File: src/rtl/loader_pkg.sv
// rtl/loader_pkg.sv - shared types and defaults for the UART word loader
// Contents: loader state enum, default END_MARKER / TIMEOUT_CYCLES values,
//           word_width() helper giving WORD_W from BYTES_PER_WORD.
package loader_pkg;

    typedef enum logic [1:0] {
        ST_IDLE    = 2'd0,
        ST_COLLECT = 2'd1,
        ST_CHK     = 2'd2,
        ST_DONE    = 2'd3
    } loader_state_t;

    // Wide enough for the largest word (8 bytes); callers slice to WORD_W.
    localparam logic [63:0] DEFAULT_END_MARKER     = '1;
    localparam int          DEFAULT_TIMEOUT_CYCLES = 50000;

    function automatic int word_width(input int bytes_per_word);
        return 8 * bytes_per_word;
    endfunction

endpackage

File: src/rtl/byte_assembler.sv
// rtl/byte_assembler.sv - little-endian byte-to-word assembler with timeout/break resync
// Ports: clk, resetn (async active-low); enable (collecting, clears the partial
//        word when low); rx_valid/rx_data/rx_break (UART receiver side);
//        word_valid/word (combinational, high in the cycle of the final byte);
//        discard (combinational, a partial word is being thrown away by a
//        timeout or a break).
module byte_assembler
    import loader_pkg::*;
#(
    parameter  int BYTES_PER_WORD = 4,
    parameter  int TIMEOUT_CYCLES = DEFAULT_TIMEOUT_CYCLES,
    localparam int WORD_W         = word_width(BYTES_PER_WORD)
) (
    input  logic              clk,
    input  logic              resetn,
    input  logic              enable,
    input  logic              rx_valid,
    input  logic [7:0]        rx_data,
    input  logic              rx_break,
    output logic              word_valid,
    output logic [WORD_W-1:0] word,
    output logic              discard
);

    localparam int IDX_W = (BYTES_PER_WORD > 1) ? $clog2(BYTES_PER_WORD) : 1;
    localparam int TO_W  = (TIMEOUT_CYCLES > 1) ? $clog2(TIMEOUT_CYCLES) : 1;
    localparam logic [IDX_W-1:0] LAST_IDX = IDX_W'(BYTES_PER_WORD - 1);
    localparam logic [TO_W-1:0]  TO_LAST  = (TIMEOUT_CYCLES > 0) ? TO_W'(TIMEOUT_CYCLES - 1) : '0;

    logic [WORD_W-1:0] shift_reg;
    logic [IDX_W-1:0]  byte_idx;
    logic [TO_W-1:0]   to_cnt;
    logic              partial;
    logic              timeout_hit;

    assign partial = (byte_idx != '0);

    // to_cnt counts idle cycles already seen; the TIMEOUT_CYCLES-th idle cycle fires.
    assign timeout_hit = (TIMEOUT_CYCLES != 0) && enable && partial &&
                         !rx_valid && !rx_break && (to_cnt == TO_LAST);

    // Break beats a simultaneous byte, so the final byte only counts without one.
    assign word_valid = enable && rx_valid && !rx_break && (byte_idx == LAST_IDX);
    assign discard    = enable && partial && (rx_break || timeout_hit);

    // The completed word includes the byte arriving this cycle.
    always_comb begin
        word = shift_reg;
        word[byte_idx*8 +: 8] = rx_data;
    end

    always_ff @(posedge clk or negedge resetn) begin
        if (!resetn) begin
            shift_reg <= '0;
            byte_idx  <= '0;
            to_cnt    <= '0;
        end else if (!enable || rx_break || timeout_hit) begin
            byte_idx <= '0;
            to_cnt   <= '0;
        end else if (rx_valid) begin
            shift_reg[byte_idx*8 +: 8] <= rx_data;
            byte_idx <= (byte_idx == LAST_IDX) ? '0 : byte_idx + 1'b1;
            to_cnt   <= '0;
        end else if (partial && (TIMEOUT_CYCLES != 0)) begin
            to_cnt <= to_cnt + 1'b1;
        end
    end

endmodule

File: src/rtl/uart_word_loader.sv
// rtl/uart_word_loader.sv - loads UART byte stream as words into instruction memory
// Ports: clk, resetn (async active-low); load_en; rx_valid/rx_data/rx_break from
//        the UART receiver; mem_we/mem_addr/mem_wdata memory write port;
//        word_count, busy, write_done, overflow, sync_err status; checksum_ok
//        (only when LOADER_CHECKSUM_EN is defined).
// Optional: define LOADER_CHECKSUM_EN to expect a checksum word after the marker.
module uart_word_loader
    import loader_pkg::*;
#(
    parameter  int BYTES_PER_WORD = 4,
    parameter  int ADDR_W         = 8,
    parameter  logic [word_width(BYTES_PER_WORD)-1:0] END_MARKER =
                   DEFAULT_END_MARKER[word_width(BYTES_PER_WORD)-1:0],
    parameter  int TIMEOUT_CYCLES = DEFAULT_TIMEOUT_CYCLES,
    localparam int WORD_W         = word_width(BYTES_PER_WORD)
) (
    input  logic              clk,
    input  logic              resetn,
    input  logic              load_en,
    input  logic              rx_valid,
    input  logic [7:0]        rx_data,
    input  logic              rx_break,
    output logic              mem_we,
    output logic [ADDR_W-1:0] mem_addr,
    output logic [WORD_W-1:0] mem_wdata,
    output logic [ADDR_W:0]   word_count,
`ifdef LOADER_CHECKSUM_EN
    output logic              checksum_ok,
`endif
    output logic              busy,
    output logic              write_done,
    output logic              overflow,
    output logic              sync_err
);

    loader_state_t     state;
    logic              asm_enable;
    logic              word_valid;
    logic [WORD_W-1:0] word;
    logic              discard;

`ifdef LOADER_CHECKSUM_EN
    logic [WORD_W-1:0] sum;
    logic [WORD_W-1:0] neg_sum;
    assign neg_sum = '0 - sum;
`endif

    // Dropping load_en clears the partial word in the same cycle, with no sync_err.
    assign asm_enable = load_en && ((state == ST_COLLECT) || (state == ST_CHK));

    byte_assembler #(
        .BYTES_PER_WORD (BYTES_PER_WORD),
        .TIMEOUT_CYCLES (TIMEOUT_CYCLES)
    ) u_assembler (
        .clk        (clk),
        .resetn     (resetn),
        .enable     (asm_enable),
        .rx_valid   (rx_valid),
        .rx_data    (rx_data),
        .rx_break   (rx_break),
        .word_valid (word_valid),
        .word       (word),
        .discard    (discard)
    );

    always_ff @(posedge clk or negedge resetn) begin
        if (!resetn) begin
            state      <= ST_IDLE;
            mem_we     <= 1'b0;
            mem_addr   <= '0;
            mem_wdata  <= '0;
            word_count <= '0;
            busy       <= 1'b0;
            write_done <= 1'b0;
            overflow   <= 1'b0;
            sync_err   <= 1'b0;
`ifdef LOADER_CHECKSUM_EN
            sum         <= '0;
            checksum_ok <= 1'b0;
`endif
        end else begin
            mem_we <= 1'b0;
            case (state)
                ST_IDLE: begin
                    if (load_en) begin
                        state      <= ST_COLLECT;
                        busy       <= 1'b1;
                        word_count <= '0;
                        mem_addr   <= '0;
                        write_done <= 1'b0;
                        overflow   <= 1'b0;
                        sync_err   <= 1'b0;
`ifdef LOADER_CHECKSUM_EN
                        sum         <= '0;
                        checksum_ok <= 1'b0;
`endif
                    end
                end
                ST_COLLECT: begin
                    if (!load_en) begin
                        state <= ST_IDLE;
                        busy  <= 1'b0;
                    end else begin
                        if (discard) sync_err <= 1'b1;
                        if (word_valid) begin
                            if (word == END_MARKER) begin
                                busy <= 1'b0;
`ifdef LOADER_CHECKSUM_EN
                                state <= ST_CHK;
`else
                                state      <= ST_DONE;
                                write_done <= 1'b1;
`endif
                            end else if (!word_count[ADDR_W]) begin
                                // MSB of word_count set means all 2^ADDR_W slots are used.
                                mem_we     <= 1'b1;
                                mem_addr   <= word_count[ADDR_W-1:0];
                                mem_wdata  <= word;
                                word_count <= word_count + 1'b1;
`ifdef LOADER_CHECKSUM_EN
                                sum <= sum + word;
`endif
                            end else begin
                                overflow <= 1'b1;
                            end
                        end
                    end
                end
`ifdef LOADER_CHECKSUM_EN
                ST_CHK: begin
                    if (!load_en) begin
                        state <= ST_IDLE;
                    end else begin
                        if (discard) sync_err <= 1'b1;
                        if (word_valid) begin
                            checksum_ok <= (word == neg_sum);
                            write_done  <= 1'b1;
                            state       <= ST_DONE;
                        end
                    end
                end
`endif
                ST_DONE: begin
                    if (!load_en) state <= ST_IDLE;
                end
                default: state <= ST_IDLE;
            endcase
        end
    end

endmodule

File: config.mk
export PLATFORM = ihp-sg13g2
export DESIGN_NAME = uart_word_loader
export DESIGN_NICKNAME = d
export VERILOG_FILES = /design/src/rtl/loader_pkg.sv /design/src/rtl/byte_assembler.sv /design/src/rtl/uart_word_loader.sv
export SDC_FILE = /design/constraint.sdc
export NUM_CORES = 1
export LEC_CHECK = 0
export BUFFER_PORTS_ARGS = -buffer_cell sg13g2_buf_2
export CAP_MARGIN = 20
export CORE_MARGIN = 17
export CORE_UTILIZATION = 30
export DETAILED_ROUTE_END_ITERATION = 8
export GPL_ROUTABILITY_DRIVEN = 0
export GPL_TIMING_DRIVEN = 0
export HOLD_SLACK_MARGIN = 0.02
export SYNTH_ARGS = -nofsm -noshare
export SYNTH_HDL_FRONTEND = slang
export SYNTH_HIERARCHICAL = 1
export SYNTH_SLANG_ARGS = --single-unit
File: constraint.sdc
create_clock -name clk -period 3.8 [get_ports clk]
set_input_delay 0.19 -clock clk [delete_from_list [all_inputs] [get_ports clk]]
set_output_delay 0.19 -clock clk [all_outputs]
set_load 0.01 [all_outputs]
==> results.sh, run 1 <==
export IMPL_status="finished, violations left"
export IMPL_violations="max-fanout violations"
export IMPL_r2r_start="state[1]"
export IMPL_synth_distinct_cells=32
export IMPL_drt_vias_per_instance=6.382
export IMPL_ys_flop_type="dfrbpq_1"
export IMPL_synth_commonest_cells="dfrbpq_1, mux2_1, nor2_1"
export IMPL_drt_iter0_drc=127
export IMPL_startpoint_type="flip-flop"
export IMPL_fill_cells=1808
export IMPL_skew_ns=0.008732
export IMPL_grt_pass1_vias=3694
export IMPL_end_kind="flip-flop"
export IMPL_swShare_pct=15.58
export IMPL_wl_per_cell_um=32.58
export IMPL_cts_resized=0
export IMPL_hold_violations=0
export IMPL_cellLeakagePower_nw=1244
export IMPL_dp_hpwl_mm=13.31
export IMPL_ir_drop_mv=2.750
export IMPL_reg2reg_to="mem_wdata[27]"
export IMPL_syn_avg_cell_area_sq_um=22.09
export IMPL_p_clk_share_pct=34.7
export IMPL_final_cell_count_no_fill=529
export IMPL_cts_sinks=106
export IMPL_crit_fanout=8
export IMPL_dp_cells=506
export IMPL_grt_use_total_pct=5.410
export IMPL_drcViolationCount=0
export IMPL_hp_start="load_en"
export IMPL_gr_total_overflow=0
export IMPL_cap_violations=0
export IMPL_critPathRequiredTime_ns=3.97
export IMPL_whs_path_depth=3
export IMPL_synth_nets=421
export IMPL_min_period_ns=2.738
export IMPL_top_usage_layer="Metal2"
export IMPL_dieArea_sq_um=42980
export IMPL_regArea_sq_um=5193
export IMPL_cts_buffers=17
export IMPL_worstMarginPinSlew_ns=0.3562
export IMPL_critPathKind="flip-flop to flip-flop"
export IMPL_nets=538
export IMPL_synthTopCellsByArea="dfrbpq_1, mux2_1, nor2_1, xor2_1, o21ai_1"
export IMPL_synth_most_common_cell="dfrbpq_1"
export IMPL_postCtsSetupRepairBufs=0
export IMPL_use_metal2_pct=12.82
export IMPL_drv_fanout=1
export IMPL_clk_path_buf_depth=2
export IMPL_num_io_pins=67
export IMPL_pwr_density_cell_nw_per_um2=258.4
export IMPL_well_tap_count=0
export IMPL_ant_nets=0
export IMPL_rsz0062_at_grt="no"
export IMPL_grt_use_metal4_pct=0
export IMPL_synth_top_cell_by_area="dfrbpq_1"
export IMPL_core_area_sq_um=29390
export IMPL_min_to="state[0]"
export IMPL_ctsHoldBuffers=0
export IMPL_grt_pass1_wl_mm=26.17
export IMPL_fin_crit_sh_pct=72.05
export IMPL_rr_worst_depth=14
export IMPL_worstHoldPathType="input port to flip-flop"
export IMPL_p_comb_share_pct=5.7
export IMPL_max_slew_margin_pct=85.79
export IMPL_port_buffer_count=66
export IMPL_slew_viol_final=0
export IMPL_yosysWarnings=4
export IMPL_setup_tns_final_ns=0
export IMPL_drtPass1Iterations=4
export IMPL_ys_seq_area_share_pct=57.62
export IMPL_clk_latency_ns=0.30
export IMPL_cts_tree="built"
export IMPL_n_antenna_cell=0
export IMPL_syn_area_sq_um=9012
export IMPL_worstPathArrival_ns=2.91
export IMPL_power_frac_seq_pct=59.6
export IMPL_row_count=45
export IMPL_routed_wl_mm=17.23
export IMPL_vias=3376
export IMPL_setup_viol_count_final=0
export IMPL_max_freq_ghz=0.3652
export IMPL_ys_ff_latch=106
export IMPL_grt_max_degree=17
export IMPL_internal_power_mw=2.316
export IMPL_rrSetupSlack_ns=1.06
export IMPL_cts_root_buffer="buf_8"
export IMPL_htreeDepth=4
export IMPL_initial_utilization_pct=30.66
export IMPL_grt_use_metal3_pct=9.180
export IMPL_die_h_um=207.3
export IMPL_area_growth_pct=17.90
export IMPL_p_sw_mw=0.4278
export IMPL_antenna_found_initial=0
export IMPL_die_w_um=207.3
export IMPL_syn_inst=408
export IMPL_multi_input_comb_area_sq_um=3418
export IMPL_drive_above_1_share_pct=20.23
export IMPL_synth_top_area_share_pct=57.62
export IMPL_clk_pin_slew_ns=0.03
-- metrics by stage --
| step | total power [mW] | hold slack, ns | instance area, sq um | worst slack (ns) | util, % |
|---|---|---|---|---|---|
| 2_1_floorplan | 1.737 | 0.2869 | 9012 | 2.031 | - |
| 3_3_place_gp | 1.792 | 0.2780 | 9611 | 1.614 | 32.70 |
| 3_5_place_dp | 1.804 | 0.2802 | 9843 | 1.021 | 33.49 |
| 4_1_cts | 2.764 | 0.1010 | 10630 | 1.017 | 36.15 |
| 5_1_grt | 2.822 | 0.1036 | 10630 | 0.8117 | 36.15 |
| 6_report | 2.745 | 0.1136 | 10630 | 1.062 | 36.15 |
-- critical path, cell delays in order (launching register included) --
cell,delay (ns)
dfrbpq_1,0.24
nand2b_1,0.20
a21oi_1,0.18
nor2b_1,0.18
nand2_1,0.26
nor2_1,0.10
buf_2,0.11
buf_1,0.11
nand4_1,0.18
a21oi_2,0.15
buf_8,0.11
buf_1,0.25
buf_8,0.15
buf_1,0.19
mux2_1,0.20
-- power groups by stage --
| stage | combinational, mW | sequential (mW) | clock [mW] |
|---|---|---|---|
| floorplan | 0.0958 | 1.64 | 0 |
| global placement | 0.145 | 1.65 | 0 |
| detailed placement | 0.156 | 1.65 | 0 |
| CTS | 0.158 | 1.63 | 0.972 |
| global route | 0.172 | 1.64 | 1.01 |
| finish | 0.157 | 1.64 | 0.953 |
-- logic make-up after synthesis --
logic type                Yosys count  share of synthesized area, %
and+or+nand+nor                   111                         11.31
DFF                               106                         57.62
muxes                              98                         19.75
buffers and inverters              38                         4.449
AOI/OAI and AO/OA                  37                         3.965
xor gates and xnor gates           18                         2.899
-- how the worst max path moves through the flow --
stage	slack, ns	to	start	depth (start not counted)
2_1_floorplan	2.03	mem_wdata[22]	state[1]	11
3_3_place_gp	1.61	mem_wdata[22]	state[1]	11
3_5_place_dp	1.02	mem_wdata[23]	state[1]	14
4_1_cts	1.02	mem_wdata[23]	state[1]	14
5_1_grt	0.81	mem_wdata[28]	state[1]	14
6_report	1.06	mem_wdata[27]	state[1]	14
-- layout make-up --
type                    count  area share [%]
inverters                  20           1.025
repair buffers             98           7.821
clock inverters             6          0.3074
flip-flops and latches    106           48.87
clock buffers              17           7.053
multi-input cells         264           32.17
plain buffers              18           2.749
-- layout by cell type, fill, tap and decap left out --
cell type	count
buf_8	6
a21oi_2	1
nor2_2	4
buf_1	36
nand4_1	14
xnor2_1	5
a22oi_1	4
nand2_1	23
nand2b_1	4
buf_2	69
nor4_1	3
nor2_1	27
a21o_1	1
dfrbpq_1	106
nor3_1	4
and4_1	3
or2_1	1
nor2b_1	4
mux2_1	97
nand3b_1	1
nand3_1	9
o21ai_1	20
and2_1	10
nor4_2	3
a221oi_1	1
a21oi_1	10
inv_1	26
mux2_2	1
nor3_2	1
xor2_1	13
buf_16	17
buf_4	5
-- routing by layer --
layer   wire length, um  part of all wire (%)
Metal2             8898                    52
Metal3             8075                    47
Metal4              260                   1.5
Metal5                0                     0
No activity file was read; power rests on OpenSTA's default activity.
==> inputs of run 2 (changes only) <==
==> constraint.sdc (replaced) <==
create_clock -name clk -period 2.4 [get_ports clk]
set_input_delay 0.12 -clock clk [delete_from_list [all_inputs] [get_ports clk]]
set_output_delay 0.12 -clock clk [all_outputs]
set_load 0.01 [all_outputs]
==> run 2 against run 1 <==
  * The run still ends with max-fanout violations unresolved
  * Flip-flop and latch count unchanged
  * Final cell count rose by 0.95%
  * Final area increased by 0.56%
  * Wire length up 0.42%
  * Critical path depth shrank 1
  * Combinational power grew 59%
  * Non-clock buffer count is 5 higher
  * Via count grew 0.83%
  * Fmax grew 23%
  * Die area did not move
  * Sequential share of layout area is 0.27 points lower
  * Register-to-register slack worse by 0.89 ns
  * Critical path type unchanged
==> results.sh, run 2 (same netlist as run 1, synthesis figures left out) <==
export IMPL_status="finished, violations left"
export IMPL_violations="max-fanout violations"
export IMPL_drcViolationCount=0
export IMPL_ir_drop_mv=4.370
export IMPL_core_area_sq_um=29390
export IMPL_ctsHoldBuffers=0
export IMPL_drtPass1Iterations=4
export IMPL_wl_metal2_mm=9.026
export IMPL_drive_above_1_share_pct=21.35
export IMPL_cellLeakagePower_nw=1239
export IMPL_max_slew_margin_pct=85.79
export IMPL_slew_viol_final=0
export IMPL_well_tap_count=0
export IMPL_cap_violations=0
export IMPL_grt_use_total_pct=5.440
export IMPL_skew_ns=0.007952
export IMPL_fill_cells=1812
export IMPL_worstMarginPinSlew_ns=0.3562
export IMPL_clk_pin_slew_ns=0.03
export IMPL_gr_total_overflow=0
export IMPL_die_h_um=207.3
export IMPL_htreeDepth=4
export IMPL_cts_buffers=17
export IMPL_power_frac_seq_pct=59.6
export IMPL_grt_pass1_vias=3703
export IMPL_drv_fanout=1
export IMPL_p_clk_share_pct=34.7
export IMPL_place_area_sq_um=9843
export IMPL_multi_input_comb_area_sq_um=3436
export IMPL_mostFrequentLayoutCell="dfrbpq_1"
export IMPL_max_freq_ghz=0.4495
export IMPL_critPathRequiredTime_ns=2.56
export IMPL_drt_iter0_drc=141
export IMPL_p_comb_share_pct=5.7
export IMPL_dieArea_sq_um=42980
export IMPL_worstHoldPathType="input port to flip-flop"
export IMPL_regArea_sq_um=5193
export IMPL_rsz0062_at_grt="no"
export IMPL_port_buffer_count=66
export IMPL_row_count=45
export IMPL_routed_wl_mm=17.31
export IMPL_fin_crit_sh_pct=92.70
export IMPL_cts_sinks=106
export IMPL_dr_wl_metal4_um=183
export IMPL_initial_utilization_pct=30.66
export IMPL_grt_pass1_wl_mm=26.32
export IMPL_antenna_found_initial=0
export IMPL_drt_vias_per_instance=6.375
export IMPL_dp_hpwl_mm=13.31
export IMPL_internal_power_mw=3.668
export IMPL_n_antenna_cell=0
export IMPL_vias=3404
export IMPL_startpoint_type="flip-flop"
export IMPL_worstPathArrival_ns=2.38
export IMPL_cts_root_buffer="buf_8"
export IMPL_ant_nets=0
export IMPL_clk_path_buf_depth=2
export IMPL_num_io_pins=67
export IMPL_die_w_um=207.3
export IMPL_hold_ws_ns=0.04843
export IMPL_critPathKind="flip-flop to flip-flop"
export IMPL_cts_tree="built"
export IMPL_final_cell_count_no_fill=534
export IMPL_swShare_pct=15.64
export IMPL_clk_latency_ns=0.30
export IMPL_wl_per_cell_um=32.41
export IMPL_p_sw_mw=0.6800
export IMPL_dp_cells=506
export IMPL_hold_violations=0
export IMPL_area_growth_pct=18.56
export IMPL_grt_max_degree=17
export IMPL_pwr_density_cell_nw_per_um2=407.0
export IMPL_nets=543
export IMPL_setup_tns_final_ns=0
export IMPL_end_kind="flip-flop"
export IMPL_min_period_ns=2.225
export IMPL_final_cell_mix="dfrbpq_1, mux2_1, buf_2, buf_1, nor2_1"
export IMPL_metal3_length_mm=8.098
export IMPL_fin_area_sq_um=10690
export IMPL_crit_fanout=8
export IMPL_setup_viol_count_final=0
-- run 2: cell types whose count changed in the layout (fill, tap and decap cells not counted), sizes merged --
cell  delta
buf      +5
-- run 2: metrics by stage --
stage / setup slack, ns / util [%] / total power [mW]
floorplan: 0.6307 / - / 2.750
global placement: 0.2137 / 32.70 / 2.837
detailed placement: -0.3788 / 33.49 / 2.856
CTS: 0.003950 / 36.30 / 4.377
global route: 0.01846 / 36.35 / 4.469
finish: 0.1751 / 36.35 / 4.349
-- run 2: worst paths after layout --
check | slack, ns | from | cells after the start | endpoint
max in group asynchronous | 1.49 | resetn | 4 | mem_addr[1]
max | 0.18 | u_assembler/byte_idx[1] | 13 | mem_addr[4]
max reg2reg | 0.18 | u_assembler/byte_idx[1] | 13 | mem_addr[4]
min in group asynchronous | 0.21 | resetn | 2 | u_assembler/to_cnt[1]
min reg2reg | 0.29 | sync_err | 2 | sync_err
min | 0.05 | rx_break | 4 | u_assembler/byte_idx[0]
-- run 2: metal layers --
metal	GRT usage (%)	up-vias	part of all wire, %
Metal5	0	-	0
Metal3	9.204	38	47
Metal2	12.92	1608	52
Metal4	0	0	1.1
Metal1	-	1758	-
-- run 2: layout make-up --
type	instances	share of cell area [%]
repair buffers	103	8.168
inverters	20	1.019
plain buffers	18	2.734
multi-input cells	264	32.16
clock buffers	17	7.013
flip-flops and latches	106	48.60
clock inverters	6	0.3057
-- run 2: timing repair --
item                       CTS  global route
setup buffers                5             0
setup endpoints to repair   42            29
gates resized for setup      3             4
pin swaps                    3             0
-- run 2: worst max-delay path, cell delays in order, from the launching register on --
cell      delay (ns)
dfrbpq_1        0.25
nor2_2          0.14
buf_1           0.13
buf_2           0.17
mux2_1          0.17
nand4_1         0.24
nor4_2          0.17
buf_1           0.14
a221oi_1        0.10
or2_1           0.14
buf_4           0.09
buf_16          0.08
buf_1           0.15
o21ai_1         0.12
-- run 2: power groups by stage --
stage / Combinational, mW / Clock [mW] / Sequential, mW
6_report: 0.250 / 1.51 / 2.59
5_1_grt: 0.274 / 1.60 / 2.60
4_1_cts: 0.250 / 1.54 / 2.59
3_5_place_dp: 0.246 / 0 / 2.61
3_3_place_gp: 0.229 / 0 / 2.61
2_1_floorplan: 0.152 / 0 / 2.60
==> inputs of run 3 (changes only) <==
--- a/config.mk
+++ b/config.mk
@@ -5,15 +5,15 @@
 export SDC_FILE = /design/constraint.sdc
 export NUM_CORES = 1
 export LEC_CHECK = 0
-export BUFFER_PORTS_ARGS = -buffer_cell sg13g2_buf_2
+export ABC_AREA = 1
 export CAP_MARGIN = 20
 export CORE_MARGIN = 17
 export CORE_UTILIZATION = 30
 export DETAILED_ROUTE_END_ITERATION = 8
+export DONT_BUFFER_PORTS = 1
 export GPL_ROUTABILITY_DRIVEN = 0
 export GPL_TIMING_DRIVEN = 0
 export HOLD_SLACK_MARGIN = 0.02
 export SYNTH_ARGS = -nofsm -noshare
 export SYNTH_HDL_FRONTEND = slang
-export SYNTH_HIERARCHICAL = 1
 export SYNTH_SLANG_ARGS = --single-unit
==> run 3 against run 2 <==
  * The flow finishes with violations (negative hold slack, max-fanout violations)
  * Combinational power rose by 26%
  * Non-clock buffer count decreased by 53
  * Via count increased by 23%
  * First-iteration DRC count is 52% higher
  * Final cell count is 32% higher
  * Synthesized cell count rose by 56%
==> results.sh, run 3 <==
export IMPL_antenna_found_initial=0
export IMPL_crit_path_frequent_cell="nand2_2"
export IMPL_synth_compound_area_share_pct=7.014
export IMPL_cts_tree="built"
export IMPL_clk_pin_slew_ns=0.03
export IMPL_fin_area_sq_um=10780
export IMPL_clk_path_buf_depth=2
export IMPL_final_cell_mix="nand2_1, dfrbpq_1, inv_1, o21ai_1, nor2_1"
export IMPL_htreeDepth=4
export IMPL_yosysWarnings=1
export IMPL_cp_startpoint="u_assembler.byte_idx[0]"
export IMPL_regArea_sq_um=5193
export IMPL_worstPathArrival_ns=2.41
export IMPL_synth_commonest_cells="nand2_1, dfrbpq_1, inv_1"
export IMPL_grt_pass1_vias=4358
export IMPL_synthTopCellsByArea="dfrbpq_1, nand2_1, o21ai_1, nor2_1, nand3_1"
export IMPL_setup_tns_final_ns=0
export IMPL_ir_drop_mv=10.37
export IMPL_final_cell_count_no_fill=704
export IMPL_num_io_pins=67
export IMPL_initial_utilization_pct=30.91
export IMPL_cts_sinks=106
export IMPL_die_h_um=212.6
export IMPL_area_growth_pct=12.66
export IMPL_drtPass1Iterations=4
export IMPL_cts_buffers=17
export IMPL_worstPathCellList="buf_8 > buf_2 > buf_4 > buf_2 > nand3_1 > nand2_1 > nand2_1 > nor2_1 > nand2_1 > nor2_2 > nand2_2 > nand3_1 > nand2_2 > buf_8 > buf_1 > nand2_2 > buf_8 > buf_2 > nand2_2 > nand2_2"
export IMPL_grt_max_degree=67
export IMPL_skew_ns=0.008986
export IMPL_place_area_sq_um=9760
export IMPL_synth_top_cell_by_area="dfrbpq_1"
export IMPL_grt_pass1_wl_mm=29.56
export IMPL_core_area_sq_um=30960
export IMPL_max_slew_margin_pct=90.21
export IMPL_ys_flop_type="dfrbpq_1"
export IMPL_routed_wl_mm=19.67
export IMPL_hold_violations=52
export IMPL_clk_latency_ns=0.31
export IMPL_dp_worst_setup_slack_ns=-0.04214
export IMPL_synth_distinct_cells=24
export IMPL_dieArea_sq_um=45210
export IMPL_cpLargestDelayFamily="simple AND/OR/NAND/NOR gates"
export IMPL_dr_wl_metal4_um=515
export IMPL_fin_crit_sh_pct=92.43
export IMPL_ys_ff_latch=106
export IMPL_synth_top_area_share_pct=54.26
export IMPL_cp_slowest_cell="dfrbpq_1"
export IMPL_max_freq_ghz=0.4508
export IMPL_mostFrequentLayoutCell="nand2_1"
export IMPL_wl_per_cell_um=27.94
export IMPL_wl_metal2_mm=9.863
export IMPL_startpoint_type="flip-flop"
export IMPL_cts_root_buffer="buf_8"
export IMPL_cap_violations=0
export IMPL_slew_viol_final=0
export IMPL_crit_buf_inv=8
export IMPL_rrSetupSlack_ns=0.18
export IMPL_syn_inst=638
export IMPL_drcViolationCount=0
export IMPL_worstMarginPinSlew_ns=0.2455
export IMPL_ant_nets=0
export IMPL_row_count=46
export IMPL_drv_fanout=1
export IMPL_ys_seq_area_share_pct=54.26
export IMPL_nets=713
export IMPL_grt_use_total_pct=5.881
export IMPL_synth_xor_area_share_pct=0.1517
export IMPL_cp_slowest_stage_delay_ns=0.22
export IMPL_status="finished, violations left"
export IMPL_dp_cells=664
export IMPL_worstHoldPathType="input port to async pin"
export IMPL_well_tap_count=0
export IMPL_cellLeakagePower_nw=1313
export IMPL_drt_iter0_drc=214
export IMPL_fin_util_pct=34.82
export IMPL_rr_worst_depth=20
export IMPL_multi_input_comb_area_sq_um=3634
export IMPL_end_kind="flip-flop"
export IMPL_rsz0062_at_grt="no"
export IMPL_gr_total_overflow=0
export IMPL_vias=4195
export IMPL_fin_ws_ns=0.1816
export IMPL_port_buffer_count=0
export IMPL_dp_hpwl_mm=13.89
export IMPL_critPathKind="flip-flop to flip-flop"
export IMPL_synth_area_mux_share_pct=0
export IMPL_reg2reg_to="word_count[6]"
export IMPL_pwr_density_cell_nw_per_um2=418.8
export IMPL_drive_above_1_share_pct=12.36
export IMPL_metal3_length_mm=9.293
export IMPL_drt_vias_per_instance=5.959
export IMPL_hold_ws_ns=-0.05537
export IMPL_setup_viol_count_final=0
export IMPL_fill_cells=2007
export IMPL_synth_comb_area_leader="simple AND/OR/NAND/NOR gates"
export IMPL_die_w_um=212.6
export IMPL_crit_fanout=8
export IMPL_critPathRequiredTime_ns=2.59
export IMPL_n_antenna_cell=0
export IMPL_cp_depth=20
export IMPL_synthSimpleGateAreaFrac_pct=30.81
export IMPL_synth_most_common_cell="nand2_1"
export IMPL_syn_area_sq_um=9571
export IMPL_violations="negative hold slack, max-fanout violations"
export IMPL_r2r_start="u_assembler.byte_idx[0]"
export IMPL_syn_avg_cell_area_sq_um=15.00
export IMPL_p_total_mw=4.516
export IMPL_min_period_ns=2.218
export IMPL_synth_nets=651
-- run 3: changes by cell type after synthesis, sizes merged, moves of 13 or more --
| cell | delta |
|---|---|
| nor3 | +23 |
| mux2 | -98 |
| nor2 | +40 |
| nand2 | +182 |
| xor2 | -13 |
| o21ai | +47 |
| nand3 | +34 |
| inv | +52 |
-- run 3: worst max-delay path by stage --
stage | endpoint | slack [ns]
2_1_floorplan | word_count[2] | 0.97
3_3_place_gp | mem_addr[6] | 0.71
3_5_place_dp | word_count[6] | -0.04
4_1_cts | mem_addr[6] | 0.03
5_1_grt | word_count[6] | 0.03
6_report | word_count[6] | 0.18
-- run 3: metal layers --
layer	vias up	GRT usage, %	part of all wire [%]
Metal2	1898	14.27	50
Metal1	2223	-	-
Metal5	-	0	0
Metal3	74	9.719	47
Metal4	0	0	2.6
-- run 3: cell families after synthesis --
kind of cell | count (synthesis)
xor gates and xnor gates | 1
AOI/OAI and AO/OA | 74
buffers and inverters | 97
DFF | 106
and+or+nand+nor | 360
-- run 3: final cells by class --
class / count / share of cell area [%]
Clock inverter: 6 / 0.3029
Buffer: 25 / 3.180
Inverter: 72 / 3.719
Sequential cell: 106 / 48.16
Multi-Input combinational cell: 435 / 33.70
Timing Repair Buffer: 43 / 3.988
Clock buffer: 17 / 6.949
-- run 3: power by group --
part / total, mW / switching, mW / internal, mW
combinational: 0.315 / 0.197 / 0.119
sequential: 2.66 / 0.0690 / 2.60
clock: 1.54 / 0.528 / 1.01
-- run 3: timing repair --
item                                   CTS  global route
endpoints found under the hold margin   36             4
pin swaps                                0             0
gates resized for setup                  2             3
setup endpoints to repair               16            20
setup buffers                            0             0
hold buffers                            10             2
